`src/rtl/vga_frame_reader.sv`:
```
// 640x480@60 scanout of a scaled greyscale image window read from a synchronous pixel memory.
// Optional one-pixel white frame around the window: define VGA_FRAME_READER_BORDER_EN.
module vga_frame_reader #(
   parameter int IMG_W      = 32,
   parameter int IMG_H      = 32,
   parameter int SCALE_LOG2 = 3,
   parameter int X0         = 192,
   parameter int Y0         = 112,
   parameter int BASE_ADR   = 0
) (
   input  logic       clk,
   input  logic       reset,
   input  logic       enable,
   output logic [9:0] vga_adr,
   input  logic [7:0] vga_pixel,
   output logic       vga_clk,
   output logic       hsync_n,
   output logic       vsync_n,
   output logic       blank_n,
   output logic [7:0] r,
   output logic [7:0] g,
   output logic [7:0] b,
   output logic       frame_start
);

   localparam logic [9:0] H_LAST   = 10'd799;
   localparam logic [9:0] V_LAST   = 10'd524;
   localparam logic [9:0] H_VIS    = 10'd640;
   localparam logic [9:0] V_VIS    = 10'd480;
   localparam logic [9:0] HS_FIRST = 10'd656;
   localparam logic [9:0] HS_LAST  = 10'd751;
   localparam logic [9:0] VS_FIRST = 10'd490;
   localparam logic [9:0] VS_LAST  = 10'd491;
   localparam int         X1       = X0 + (IMG_W << SCALE_LOG2);
   localparam int         Y1       = Y0 + (IMG_H << SCALE_LOG2);
   localparam logic [9:0] BASE10   = 10'(BASE_ADR);

   typedef enum logic {IDLE, SCAN} state_t;

   state_t     state, nextState;
   logic       phase, tick;
   logic [9:0] h, v;

   logic       visible, hsyncN, vsyncN, inWin, onRing;
   logic [9:0] colIdx, rowIdx, winAdr;

   // First-stage copies of the decode, aligned with the memory read latency
   logic       hs1, vs1, bl1, win1, ring1;
   logic [7:0] pix;

   always_ff @(posedge clk or posedge reset) begin
      if (reset) state <= IDLE;
      else       state <= nextState;
   end

   always_comb begin
      // NOTE: every always_comb output gets a default first so no path can infer a latch.
      nextState = state;
      tick      = 1'b0;
      case (state)
         IDLE:    if (enable) nextState = SCAN;
         SCAN:    if (!enable) nextState = IDLE;
                  else tick = ~phase;
         default: nextState = IDLE;
      endcase
   end

   always_ff @(posedge clk or posedge reset) begin
      // NOTE: sequential state uses non-blocking assignments so every register samples pre-edge values.
      if (reset) begin
         phase <= 1'b0;
         h     <= '0;
         v     <= '0;
      end else if (!enable) begin
         phase <= 1'b0;
         h     <= '0;
         v     <= '0;
      end else if (state == SCAN) begin
         phase <= ~phase;
         if (tick) begin
            if (h == H_LAST) begin
               h <= '0;
               v <= (v == V_LAST) ? 10'd0 : v + 10'd1;
            end else begin
               h <= h + 10'd1;
            end
         end
      end
   end

   assign visible = (h < H_VIS) && (v < V_VIS);
   assign hsyncN  = !((h >= HS_FIRST) && (h <= HS_LAST));
   assign vsyncN  = !((v >= VS_FIRST) && (v <= VS_LAST));
   assign inWin   = (int'(h) >= X0) && (int'(h) < X1) && (int'(v) >= Y0) && (int'(v) < Y1);

`ifdef VGA_FRAME_READER_BORDER_EN
   assign onRing = !inWin && (int'(h) >= X0 - 1) && (int'(h) <= X1)
                          && (int'(v) >= Y0 - 1) && (int'(v) <= Y1);
`else
   assign onRing = 1'b0;
`endif

   // Address arithmetic wraps mod 1024 by construction of the 10-bit terms
   assign colIdx = (h - 10'(X0)) >> SCALE_LOG2;
   assign rowIdx = (v - 10'(Y0)) >> SCALE_LOG2;
   assign winAdr = BASE10 + 10'(rowIdx * IMG_W) + colIdx;

   always_ff @(posedge clk or posedge reset) begin
      if (reset) begin
         vga_adr     <= BASE10;
         vga_clk     <= 1'b0;
         frame_start <= 1'b0;
         hs1         <= 1'b1;
         vs1         <= 1'b1;
         bl1         <= 1'b0;
         win1        <= 1'b0;
         ring1       <= 1'b0;
         hsync_n     <= 1'b1;
         vsync_n     <= 1'b1;
         blank_n     <= 1'b0;
         pix         <= 8'h00;
      end else if (!enable) begin
         vga_adr     <= BASE10;
         vga_clk     <= 1'b0;
         frame_start <= 1'b0;
         hs1         <= 1'b1;
         vs1         <= 1'b1;
         bl1         <= 1'b0;
         win1        <= 1'b0;
         ring1       <= 1'b0;
         hsync_n     <= 1'b1;
         vsync_n     <= 1'b1;
         blank_n     <= 1'b0;
         pix         <= 8'h00;
      end else begin
         vga_clk     <= tick;
         frame_start <= tick && (h == 10'd0) && (v == 10'd0);
         if (tick) begin
            vga_adr <= inWin ? winAdr : BASE10;
            hs1     <= hsyncN;
            vs1     <= vsyncN;
            bl1     <= visible;
            win1    <= inWin;
            ring1   <= onRing;
            hsync_n <= hs1;
            vsync_n <= vs1;
            blank_n <= bl1;
            if (bl1 && win1)       pix <= vga_pixel;
            else if (bl1 && ring1) pix <= 8'hFF;
            else                   pix <= 8'h00;
         end
      end
   end

   assign r = pix;
   assign g = pix;
   assign b = pix;

endmodule
```
`config.mk`:
```
export PLATFORM = ihp-sg13g2
export DESIGN_NAME = vga_frame_reader
export DESIGN_NICKNAME = d
export VERILOG_FILES = /design/src/rtl/vga_frame_reader.sv
export SDC_FILE = /design/constraint.sdc
export NUM_CORES = 1
export LEC_CHECK = 0
export ABC_AREA = 1
export BUFFER_PORTS_ARGS = -buffer_cell sg13g2_buf_2
export CAP_MARGIN = 20
export CORE_MARGIN = 20
export CORE_UTILIZATION = 45
export CTS_CLUSTER_SIZE = 8
export DETAILED_ROUTE_END_ITERATION = 10
export GPL_ROUTABILITY_DRIVEN = 0
export PLACE_DENSITY = 0.68
export SLEW_MARGIN = 20
export SYNTH_ARGS = -nofsm -noshare
export SYNTH_HDL_FRONTEND = slang
export SYNTH_SLANG_ARGS = --single-unit
```
`constraint.sdc`:
```
create_clock -name clk -period 2.45 [get_ports clk]
set_clock_uncertainty 0.15 [all_clocks]
set_input_delay 0 -clock clk [delete_from_list [all_inputs] [get_ports clk]]
set_output_delay 0 -clock clk [all_outputs]
set_load 0.03 [all_outputs]
```
* Word-level counts from Yosys, hierarchy flattened
Index checks and enable logic that the tools add are counted.
Word-level totals: input bits 11, word-level logic and storage cells 92, output and inout bits 39, register bits 50
Cells by class: reductions and logical operators 16, equality and inequality tests 5, order comparisons 10, $add $sub $neg 5, bitwise logic cells 1, multiplexer cells 39
Operators by type and width (number):
- 10-bit two-way mux | 12
- 8-bit two-way mux | 4
- 10-bit by 9-bit < comparator with 1-bit output, second input constant | 3
- 1-bit two-way mux | 23
- 10-bit by 1-bit adder with 10-bit output, second input constant | 2
- 10-bit == test, second input constant | 2
- 10-bit zero test | 2
- 10-bit by 7-bit adder with 10-bit output | 1
- 10-bit >= comparator, second input constant | 1
- 10-bit by 7-bit >= comparator with 1-bit output, second input constant | 1
- 10-bit by 8-bit >= comparator with 1-bit output, second input constant | 1
- 10-bit by 9-bit >= comparator with 1-bit output, second input constant | 1
- 10-bit <= comparator, second input constant | 1
- 10-bit by 9-bit <= comparator with 1-bit output, second input constant | 1
- 1-bit logical AND | 10
- 10-bit < comparator, second input constant | 1
- 10-bit by 8-bit subtractor with 10-bit output, second input constant | 1
- 8-bit by 7-bit subtractor with 8-bit output, second input constant | 1
- 2-bit by 1-bit inequality test with 1-bit output, second input constant | 3
- 3-bit AND reduction | 1
- 1-bit zero test | 2
- 2-bit AND reduction | 1
- 1-bit inverter | 1

* Depth between registers and ports, before layout
Gate-level depths: netlist of run 1.
word-level depth 7, gate-level depth with buffers 10, gate-level depth less buffers 9

* Worst setup path before layout of run 1
Ideal clock, no wire load.
path type register to register, start register h[1], end register v[9], path slack 1.210 ns, clock period less this slack 1.240 ns, buffers on the path 1, stages on the path, launching flop included 10, data required time 2.173 ns, library setup time 0.127 ns, arrival 0.963 ns, path through dfrbpq_1 > nand2_1 > nor2_1 > nand2_1 > nor2_1 > nand4_1 > nand2_2 > buf_8 > nand3_1 > o21ai_1
Between the ends: word-level cells in the longest chain between the ends 3
Ends and longest elaborated chain:
- start: declaration | RTL line 42 | logic [9:0] h, v;
- start signal: assignment | RTL line 85 | h <= h + 10'd1;
- 10-bit == test | RTL line 81 | if (h == H_LAST) begin
- 2-bit by 1-bit inequality test with 1-bit output (no line)
- 3-bit AND reduction (no line)
- end signal: assignment | RTL line 83 | v <= (v == V_LAST) ? 10'd0 : v + 10'd1;
- end: declaration | RTL line 42
No other way between the ends. A chain may end at the register's enable or synchronous reset.

* Worst setup path after layout of run 1
start input enable, end register pix[4] (netlist: b[4])
Between the ends: word-level cells in the longest chain between the ends 3, elaborated cells on any way between the ends 4, classes of those cells eq/ne (1); mux (3)
Ends and longest elaborated chain:
- start: declaration | RTL line 13 | input logic enable,
- 1-bit two-way mux | RTL line 62 | SCAN: if (!enable) nextState = IDLE;
- 1-bit two-way mux | RTL line 60 | case (state)
- 2-bit by 1-bit inequality test with 1-bit output (no line)
- end signal: assignment | RTL line 148 | if (bl1 && win1) pix <= vga_pixel;
- end: declaration | RTL line 49 | logic [7:0] pix;
Parallel ways exist; a longest one is shown, timed or not.

==> results.md, run 1 <==
- Outcome: completed
- Cell Rows: 25
- Routed wire length: 8599 microns
- DR DRC count: 0
- Top cells by area, synth: dfrbpq_1, o21ai_1, nand2_1, inv_1, nand3_1
- Die Y: ~140 microns
- Layout Cells excl Fill: 370
- Sw Share: roughly 16%
- Max_cap viols: 0
- Flops & latches, synth: just under 50
- Clk Tree Root Cell: buf_4
- WL/cell: about 23 microns
- Int Pwr: ~1.3 mW
- Clock power share: 21.7%
- Static leakage: between 200 and 300 nW
- Area grow syn2layout: 15.04%
- Post-cts repair resize count: 0
- Startpoint types: input pin
- Commonest non-fill, non-tap cell in the layout: inv_1
- Final TNS setup: 0 ps
- Largest area contributor in the netlist: dfrbpq_1
- Max-fanout violation count: 0
- Total CTS buffers: 9
- Cell Area, Placed: 4857 sq um
- Delay-heaviest family, CP: buffers and inverters
- Slowest cell delay on critical path: approximately 350 ps
- Slew HR: 78.56%
- Worst slew pin tran: approximately 540 ps
- Setup CP Type: in -> reg
- Vias in the first global route: around 2200
- Final core occ: ~55%
- Top cell by count, worst path: buf_1
- Sequential share of the synthesized area: roughly 53%
- Post-layout min period: approximately 1800 ps
- Max VDD drop: around 0.0034 V
- Post-Syn Area: between 4000 and 5000 sq um
- Power per cell area: 293.7 nW/um^2
- Net Count, Synth: approximately 310
- ANT nets after route: 0
- Initial Utilization: between 40% and 50%
- Clk sinks: 49
- Post-DP HPWL: approximately 6600 microns
- Die span in x: around 140 microns
- Slowest stage cell, crit path: dlygate4sd3_1
- First-pass GRT wire length: between 10000 and 15000 microns
- Commonest non-fill, non-tap cells in the layout: inv_1, dfrbpq_1, buf_2
- I/O pin cnt: 50
- Tap Count: 0
- GRT Total Usage: 6.193%
- Syn Area/Cell: 14.99 sq um
- Post-CTS setup buffer count: 0
- RSZ-0062 raised after global routing: false
- Final Worst Setup Slack: between 600 and 700 ps
- Hold WC Path Type: reg -> reg
- DR vias: approximately 2100
- Logic pwr share: ~5.4%
- Hold Buf Count CTS: 10
- Clk slew on worst S/H paths: 50 ps
- Crit path cell chain: dlygate4sd3_1 > buf_2 > inv_8 > nor3_2 > inv_4 > nand2_2 > buf_1 > buf_1 > buf_1 > buf_1 > nand3_1 > o21ai_1
- NetSw: between 200 and 250 uW
- CTS tree: built
- Worst-Skew Late Latency: roughly 240 ps
- Gr ovfl total: 0
- Crit path DAT: 1770 ps
- Placed cells: approximately 340
- Largest net degree at the start of global routing: 9
- H-Tree Level Count: 3
- Syn Inst Count: between 300 and 400
- Final setup violation count: 0
- CTS max path bufs: 2
- Core area: ~9400 sq um
- Final hold violation count: 0
- Post-placement setup slack: 717.7 ps
- Share of post-route cells with drive strength above 1: ~17%
- Critical Path RT: 2410 ps
- Die area: ~20000 sq um
- Period utilisation layout: between 70 and 80%
- Critical Path Fanout Max: 8
- # nets final: around 380
- Top_reg_cell synth: dfrbpq_1
- DR iter-0 viols: around 130
- Via-per-instance ratio: 5.795
- Initial antenna violation count: 0
- Diode count: 0
- Area share of the largest cell type after synthesis: between 50% and 60%
- Crit. End Element: flop
- Slew Viols, Final: 0
- Final Cell Area: a little over 5000 sq um
- Layout fillers: 519
- Synth warn: 1
- Drt pass-1 iters: 4
- Sequential share of power: roughly 73%
- Count of input and output buffers: 49
- Maximum clock frequency: between 0.5 and 0.6 GHz
- Unique cell type count in the Yosys netlist: 24
- WP buf/inv: 8
[routing by layer]
metal / global-route usage (%) / routed length [microns] / part of all wire, %
Metal5: 0 / 0 / 0
Metal3: 10.80 / 4247 / 49
Metal4: 0 / 180 / 2.1
Metal2: 14.37 / 4170 / 48
[cell families (layout without fill, tap and decap cells)]
| kind of cell | count (synthesis) | after routing | share of synthesized area, % |
|---|---|---|---|
| AND/OR/NAND/NOR | 126 | 126 | 23.73 |
| buffers and inverters | 71 | 140 | 11.02 |
| flip-flops | 49 | 49 | 53.22 |
| AO/OA/AOI/OAI | 48 | 48 | 9.774 |
| XOR/XNOR | 7 | 7 | 2.253 |
[cells in the mapped netlist, types with 2 or more instances]
| cell type | count |
|---|---|
| a21oi_1 | 11 |
| buf_1 | 19 |
| dfrbpq_1 | 49 |
| inv_1 | 48 |
| nand2_1 | 42 |
| nand2_2 | 3 |
| nand2b_1 | 2 |
| nand3_1 | 27 |
| nand4_1 | 8 |
| nor2_1 | 21 |
| nor3_1 | 15 |
| nor4_1 | 4 |
| o21ai_1 | 35 |
| xnor2_1 | 7 |
[area by class of cell]
cell class	count	area, sq um	area share (%)
Multi-Input combinational cell	181	1613	31.08
Clock inverter	7	38.10	0.7343
Sequential cell	49	2400	46.26
Timing Repair Buffer	74	716.7	13.81
Inverter	50	290.3	5.594
Clock buffer	9	130.6	2.517
[worst register-to-register path, stage by stage, from the launching register on]
cell      delay [ps]
dfrbpq_1         180
inv_1             40
nor3_2           210
inv_4            100
nand2_2           60
buf_1            150
buf_1            180
buf_1            190
buf_1            190
nand3_1          100
o21ai_1           70
[power groups by stage]
| stage | Clock, mW | Sequential, mW | Combinational [mW] |
|---|---|---|---|
| CTS | 0.340 | 1.11 | 0.0828 |
| detailed placement | 0 | 1.13 | 0.0727 |
| global route | 0.371 | 1.11 | 0.0917 |
| finish | 0.330 | 1.11 | 0.0816 |
| global placement | 0 | 1.13 | 0.0721 |
| floorplan | 0 | 1.13 | 0.0472 |
[state kept, by name (all words and copies together) (netlist names)]
| name | flops |
|---|---|
| vga_adr | 10 |
| hsync_n | 1 |
| h | 10 |
| blank_n | 1 |
| vsync_n | 1 |
| vga_clk | 1 |
| win1 | 1 |
| phase | 1 |
| v | 10 |
| state | 1 |
| bl1 | 1 |
| b | 8 |
| hs1 | 1 |
| frame_start | 1 |
| vs1 | 1 |
[stage by stage]
| step | hold WS (ps) | total power [mW] |
|---|---|---|
| 2_1_floorplan | -117.8 | 1.178 |
| 3_3_place_gp | 18.45 | 1.200 |
| 3_5_place_dp | 23.90 | 1.201 |
| 4_1_cts | 141.3 | 1.535 |
| 5_1_grt | 133.7 | 1.575 |
| 6_report | 142.2 | 1.524 |
[final timing paths]
path	to	slack (ps)	from	cells after the start
max in group asynchronous	vga_adr[3]$_DFFE_PP0P_	1340	reset	5
min reg2reg	vsync_n$_DFFE_PP1P_	140	vs1$_DFFE_PP1P_	2
max	b[4]$_DFFE_PP0P_	630	enable	12
max reg2reg	b[4]$_DFFE_PP0P_	710	state$_DFF_PP0_	10
min in group asynchronous	vga_adr[9]$_DFFE_PP0P_	290	reset	3
min	vsync_n$_DFFE_PP1P_	140	vs1$_DFFE_PP1P_	2
No activity file was read; power rests on OpenSTA's default activity.
==> inputs of run 2 (changes only) <==
==> constraint.sdc (replaced) <==
create_clock -name clk -period 1.9 [get_ports clk]
set_clock_uncertainty 0.15 [all_clocks]
set_input_delay 0 -clock clk [delete_from_list [all_inputs] [get_ports clk]]
set_output_delay 0 -clock clk [all_outputs]
set_load 0.03 [all_outputs]
==> run 2 against run 1 <==
Worst setup slack worse by 350 ps. Non-clock buffer count is 1 higher. Wire length is 0.35% higher. Count of clock-buffer cells in the layout stayed put. First-iteration DRC count is 4.7% lower. Sequential cell count stayed put. Sequential share of layout area is 0.081 points lower. Utilization is 0.096 points higher. Global-route usage hardly changed. Critical endpoint is now v[7]$_DFFE_PP0P_. Largest cell class unchanged. Largest power group unchanged.
==> results.md, run 2 (same netlist as run 1, synthesis figures left out) <==
- Final hold violation count: 0 (unchanged)
- Sequential share of power: 73.3% (was 73.0%)
- Post-layout min period: ~1600 ps
- Maximum clock frequency: between 0.6 and 0.7 GHz
- # nets final: 377 (was 376)
- Routed wire length: 8629 microns (was 8599 microns)
- Largest net degree at the start of global routing: 9 (unchanged)
- Logic pwr share: 5.4% (about the same)
- Layout fillers: 550 (was 519)
- CTS max path bufs: 2 (unchanged)
- Max VDD drop: 0.003332 V (was 0.003377 V)
- Worst-Skew Late Latency: 230 ps (was 240 ps)
- Layout Cells excl Fill: 371 (was 370)
- Hold WC Path Type: reg -> reg (unchanged)
- Metal2 WL: 4182 microns (was 4170 microns)
- Cell Area, Placed: 4866 sq um (was 4857 sq um)
- Critical Path Fanout Max: 8 (unchanged)
- Total CTS buffers: 9 (unchanged)
- Worst r2r src: state$_DFF_PP0_ (unchanged)
- Share of post-route cells with drive strength above 1: 17.52% (was 17.30%)
- Placed cells: 345 (was 344)
- Post-cts repair resize count: 0 (unchanged)
- DR DRC count: 0 (unchanged)
- Hold depth: 2 (unchanged)
- Initial Utilization: 47.81% (unchanged)
- Drt pass-1 iters: 4 (unchanged)
- Post-DP HPWL: 6604 microns (was 6607 microns)
- Clk Tree Root Cell: buf_4 (unchanged)
- Gr ovfl total: 0 (unchanged)
- ANT nets after route: 0 (unchanged)
- Max-fanout violation count: 0 (unchanged)
- Crit. End Element: flop (unchanged)
- I/O pin cnt: 50 (unchanged)
- Clk slew on worst S/H paths: 50 ps (about the same)
- Setup CP Type: in -> reg (unchanged)
- NetSw: 310.9 uW (was 245.5 uW)
- Final setup violation count: 0 (unchanged)
- Die Y: 140.1 microns (unchanged)
- WL Metal3: 4203 microns (was 4247 microns)
- DR vias: 2166 (was 2144)
- Critical Path RT: 1850 ps (was 2410 ps)
- DR iter-0 viols: 121 (was 127)
- Largest regs: h x10, v x10, vga_adr x10 (unchanged)
- Count of input and output buffers: 49 (unchanged)
- Outcome: completed (unchanged)
- First-pass GRT wire length: 13520 microns (was 13600 microns)
- Via-per-instance ratio: 5.838 (was 5.795)
- CTS tree: built (unchanged)
- Beginning of the critical path: enable (unchanged)
- Core area: 9435 sq um (unchanged)
- Worst slew pin tran: 492.5 ps (was 537.6 ps)
- Initial antenna violation count: 0 (unchanged)
- WL/cell: 23.26 microns (was 23.24 microns)
- Static leakage: 285.9 nW (was 291.7 nW)
- Final Worst Setup Slack: 279.1 ps (was 632.3 ps)
- Final Cell Area: 5198 sq um (was 5189 sq um)
- Crit path DAT: 1570 ps (was 1770 ps)
- WHS: 144.4 ps (was 142.2 ps)
- Commonest non-fill, non-tap cell in the layout: inv_1 (unchanged)
- GRT Total Usage: 6.151% (was 6.193%)
- Slew HR: 80.36% (was 78.56%)
- Sw Share: 15.86% (was 16.11%)
- H-Tree Level Count: 3 (unchanged)
- Post-placement setup slack: 395.2 ps (was 717.7 ps)
- Tap Count: 0 (unchanged)
- Hold Startpoint: vga_adr[7]$_DFFE_PP0P_ (was vs1$_DFFE_PP1P_)
- Startpoint types: input pin (unchanged)
- Slew Viols, Final: 0 (unchanged)
- Clock power share: 21.3% (was 21.7%)
- Cells on worst reg2reg path: 8 (was 10)
- Final TNS setup: 0 ps (unchanged)
- Int Pwr: 1.649 mW (was 1.278 mW)
- Period utilisation layout: between 80% and 90%
- RSZ-0062 raised after global routing: false (unchanged)
- Die span in x: 140.1 microns (unchanged)
- Cell Rows: 25 (unchanged)
- Routed wl Metal4: 243 microns (was 180 microns)
- Max_cap viols: 0 (unchanged)
- Area grow syn2layout: 15.25% (was 15.04%)
- Diode count: 0 (unchanged)
- Die area: 19630 sq um (unchanged)
- Commonest non-fill, non-tap cells in the layout: inv_1, buf_2, dfrbpq_1 (was inv_1, dfrbpq_1, buf_2)
- Total power: 1.960 mW (was 1.524 mW)
- Final core occ: 55.10% (was 55.00%)
- Power per cell area: 377.0 nW/um^2 (was 293.7 nW/um^2)
- Vias in the first global route: 2254 (was 2220)
- Clk sinks: 49 (unchanged)
## run 2: cell count changes in the layout (fill, tap and decap cells not counted), sizes merged
| cell | previous run | this run |
|---|---|---|
| buf | 73 | 74 |
## run 2: power groups by stage
stage | Combinational (mW) | Sequential (mW) | Clock (mW)
finish | 0.106 | 1.44 | 0.418
global route | 0.119 | 1.44 | 0.468
CTS | 0.107 | 1.43 | 0.437
detailed placement | 0.0940 | 1.46 | 0
global placement | 0.0935 | 1.45 | 0
floorplan | 0.0608 | 1.46 | 0
## run 2: layer usage
metal / up-vias / part of all wire, % / GRT usage [%]
Metal1: 1139 / - / -
Metal2: 985 / 48 / 14.82
Metal3: 42 / 49 / 10.26
Metal4: 0 / 2.8 / 0.07162
Metal5: - / 0 / 0
## run 2: worst max-delay path, stage by stage
cell and delay (ps):
dlygate4sd3_1 340, buf_2 140, inv_8 60, nor3_2 240, inv_4 110, nor2_1 140
nand2_1 130, nor4_1 220, nand3_1 120, o21ai_1 70
## run 2: path summary, 6_finish.rpt
kind,endpoint,slack [ps]
max in group asynchronous,vga_clk$_DFF_PP0_,720
worst max-delay path,v[7]$_DFFE_PP0P_,280
worst min register to register,vga_adr[7]$_DFFE_PP0P_,140
min in group asynchronous,v[0]$_DFFE_PP0P_,350
worst max register to register,v[7]$_DFFE_PP0P_,380
worst min-delay path,vga_adr[7]$_DFFE_PP0P_,140
## run 2: final cells by class
class	instances	area, sq um	share of cell area (%)
clock buffers	9	130.6	2.513
clock inverters	7	38.10	0.7330
inverters	50	290.3	5.585
multi-input cells	181	1613	31.03
flip-flops and latches	49	2400	46.18
repair buffers	75	725.8	13.96
## run 2: timing repair
item	4_1_cts	5_1_grt
hold endpoints to repair	31	0
setup buffers	0	0
hold buffers	10	0
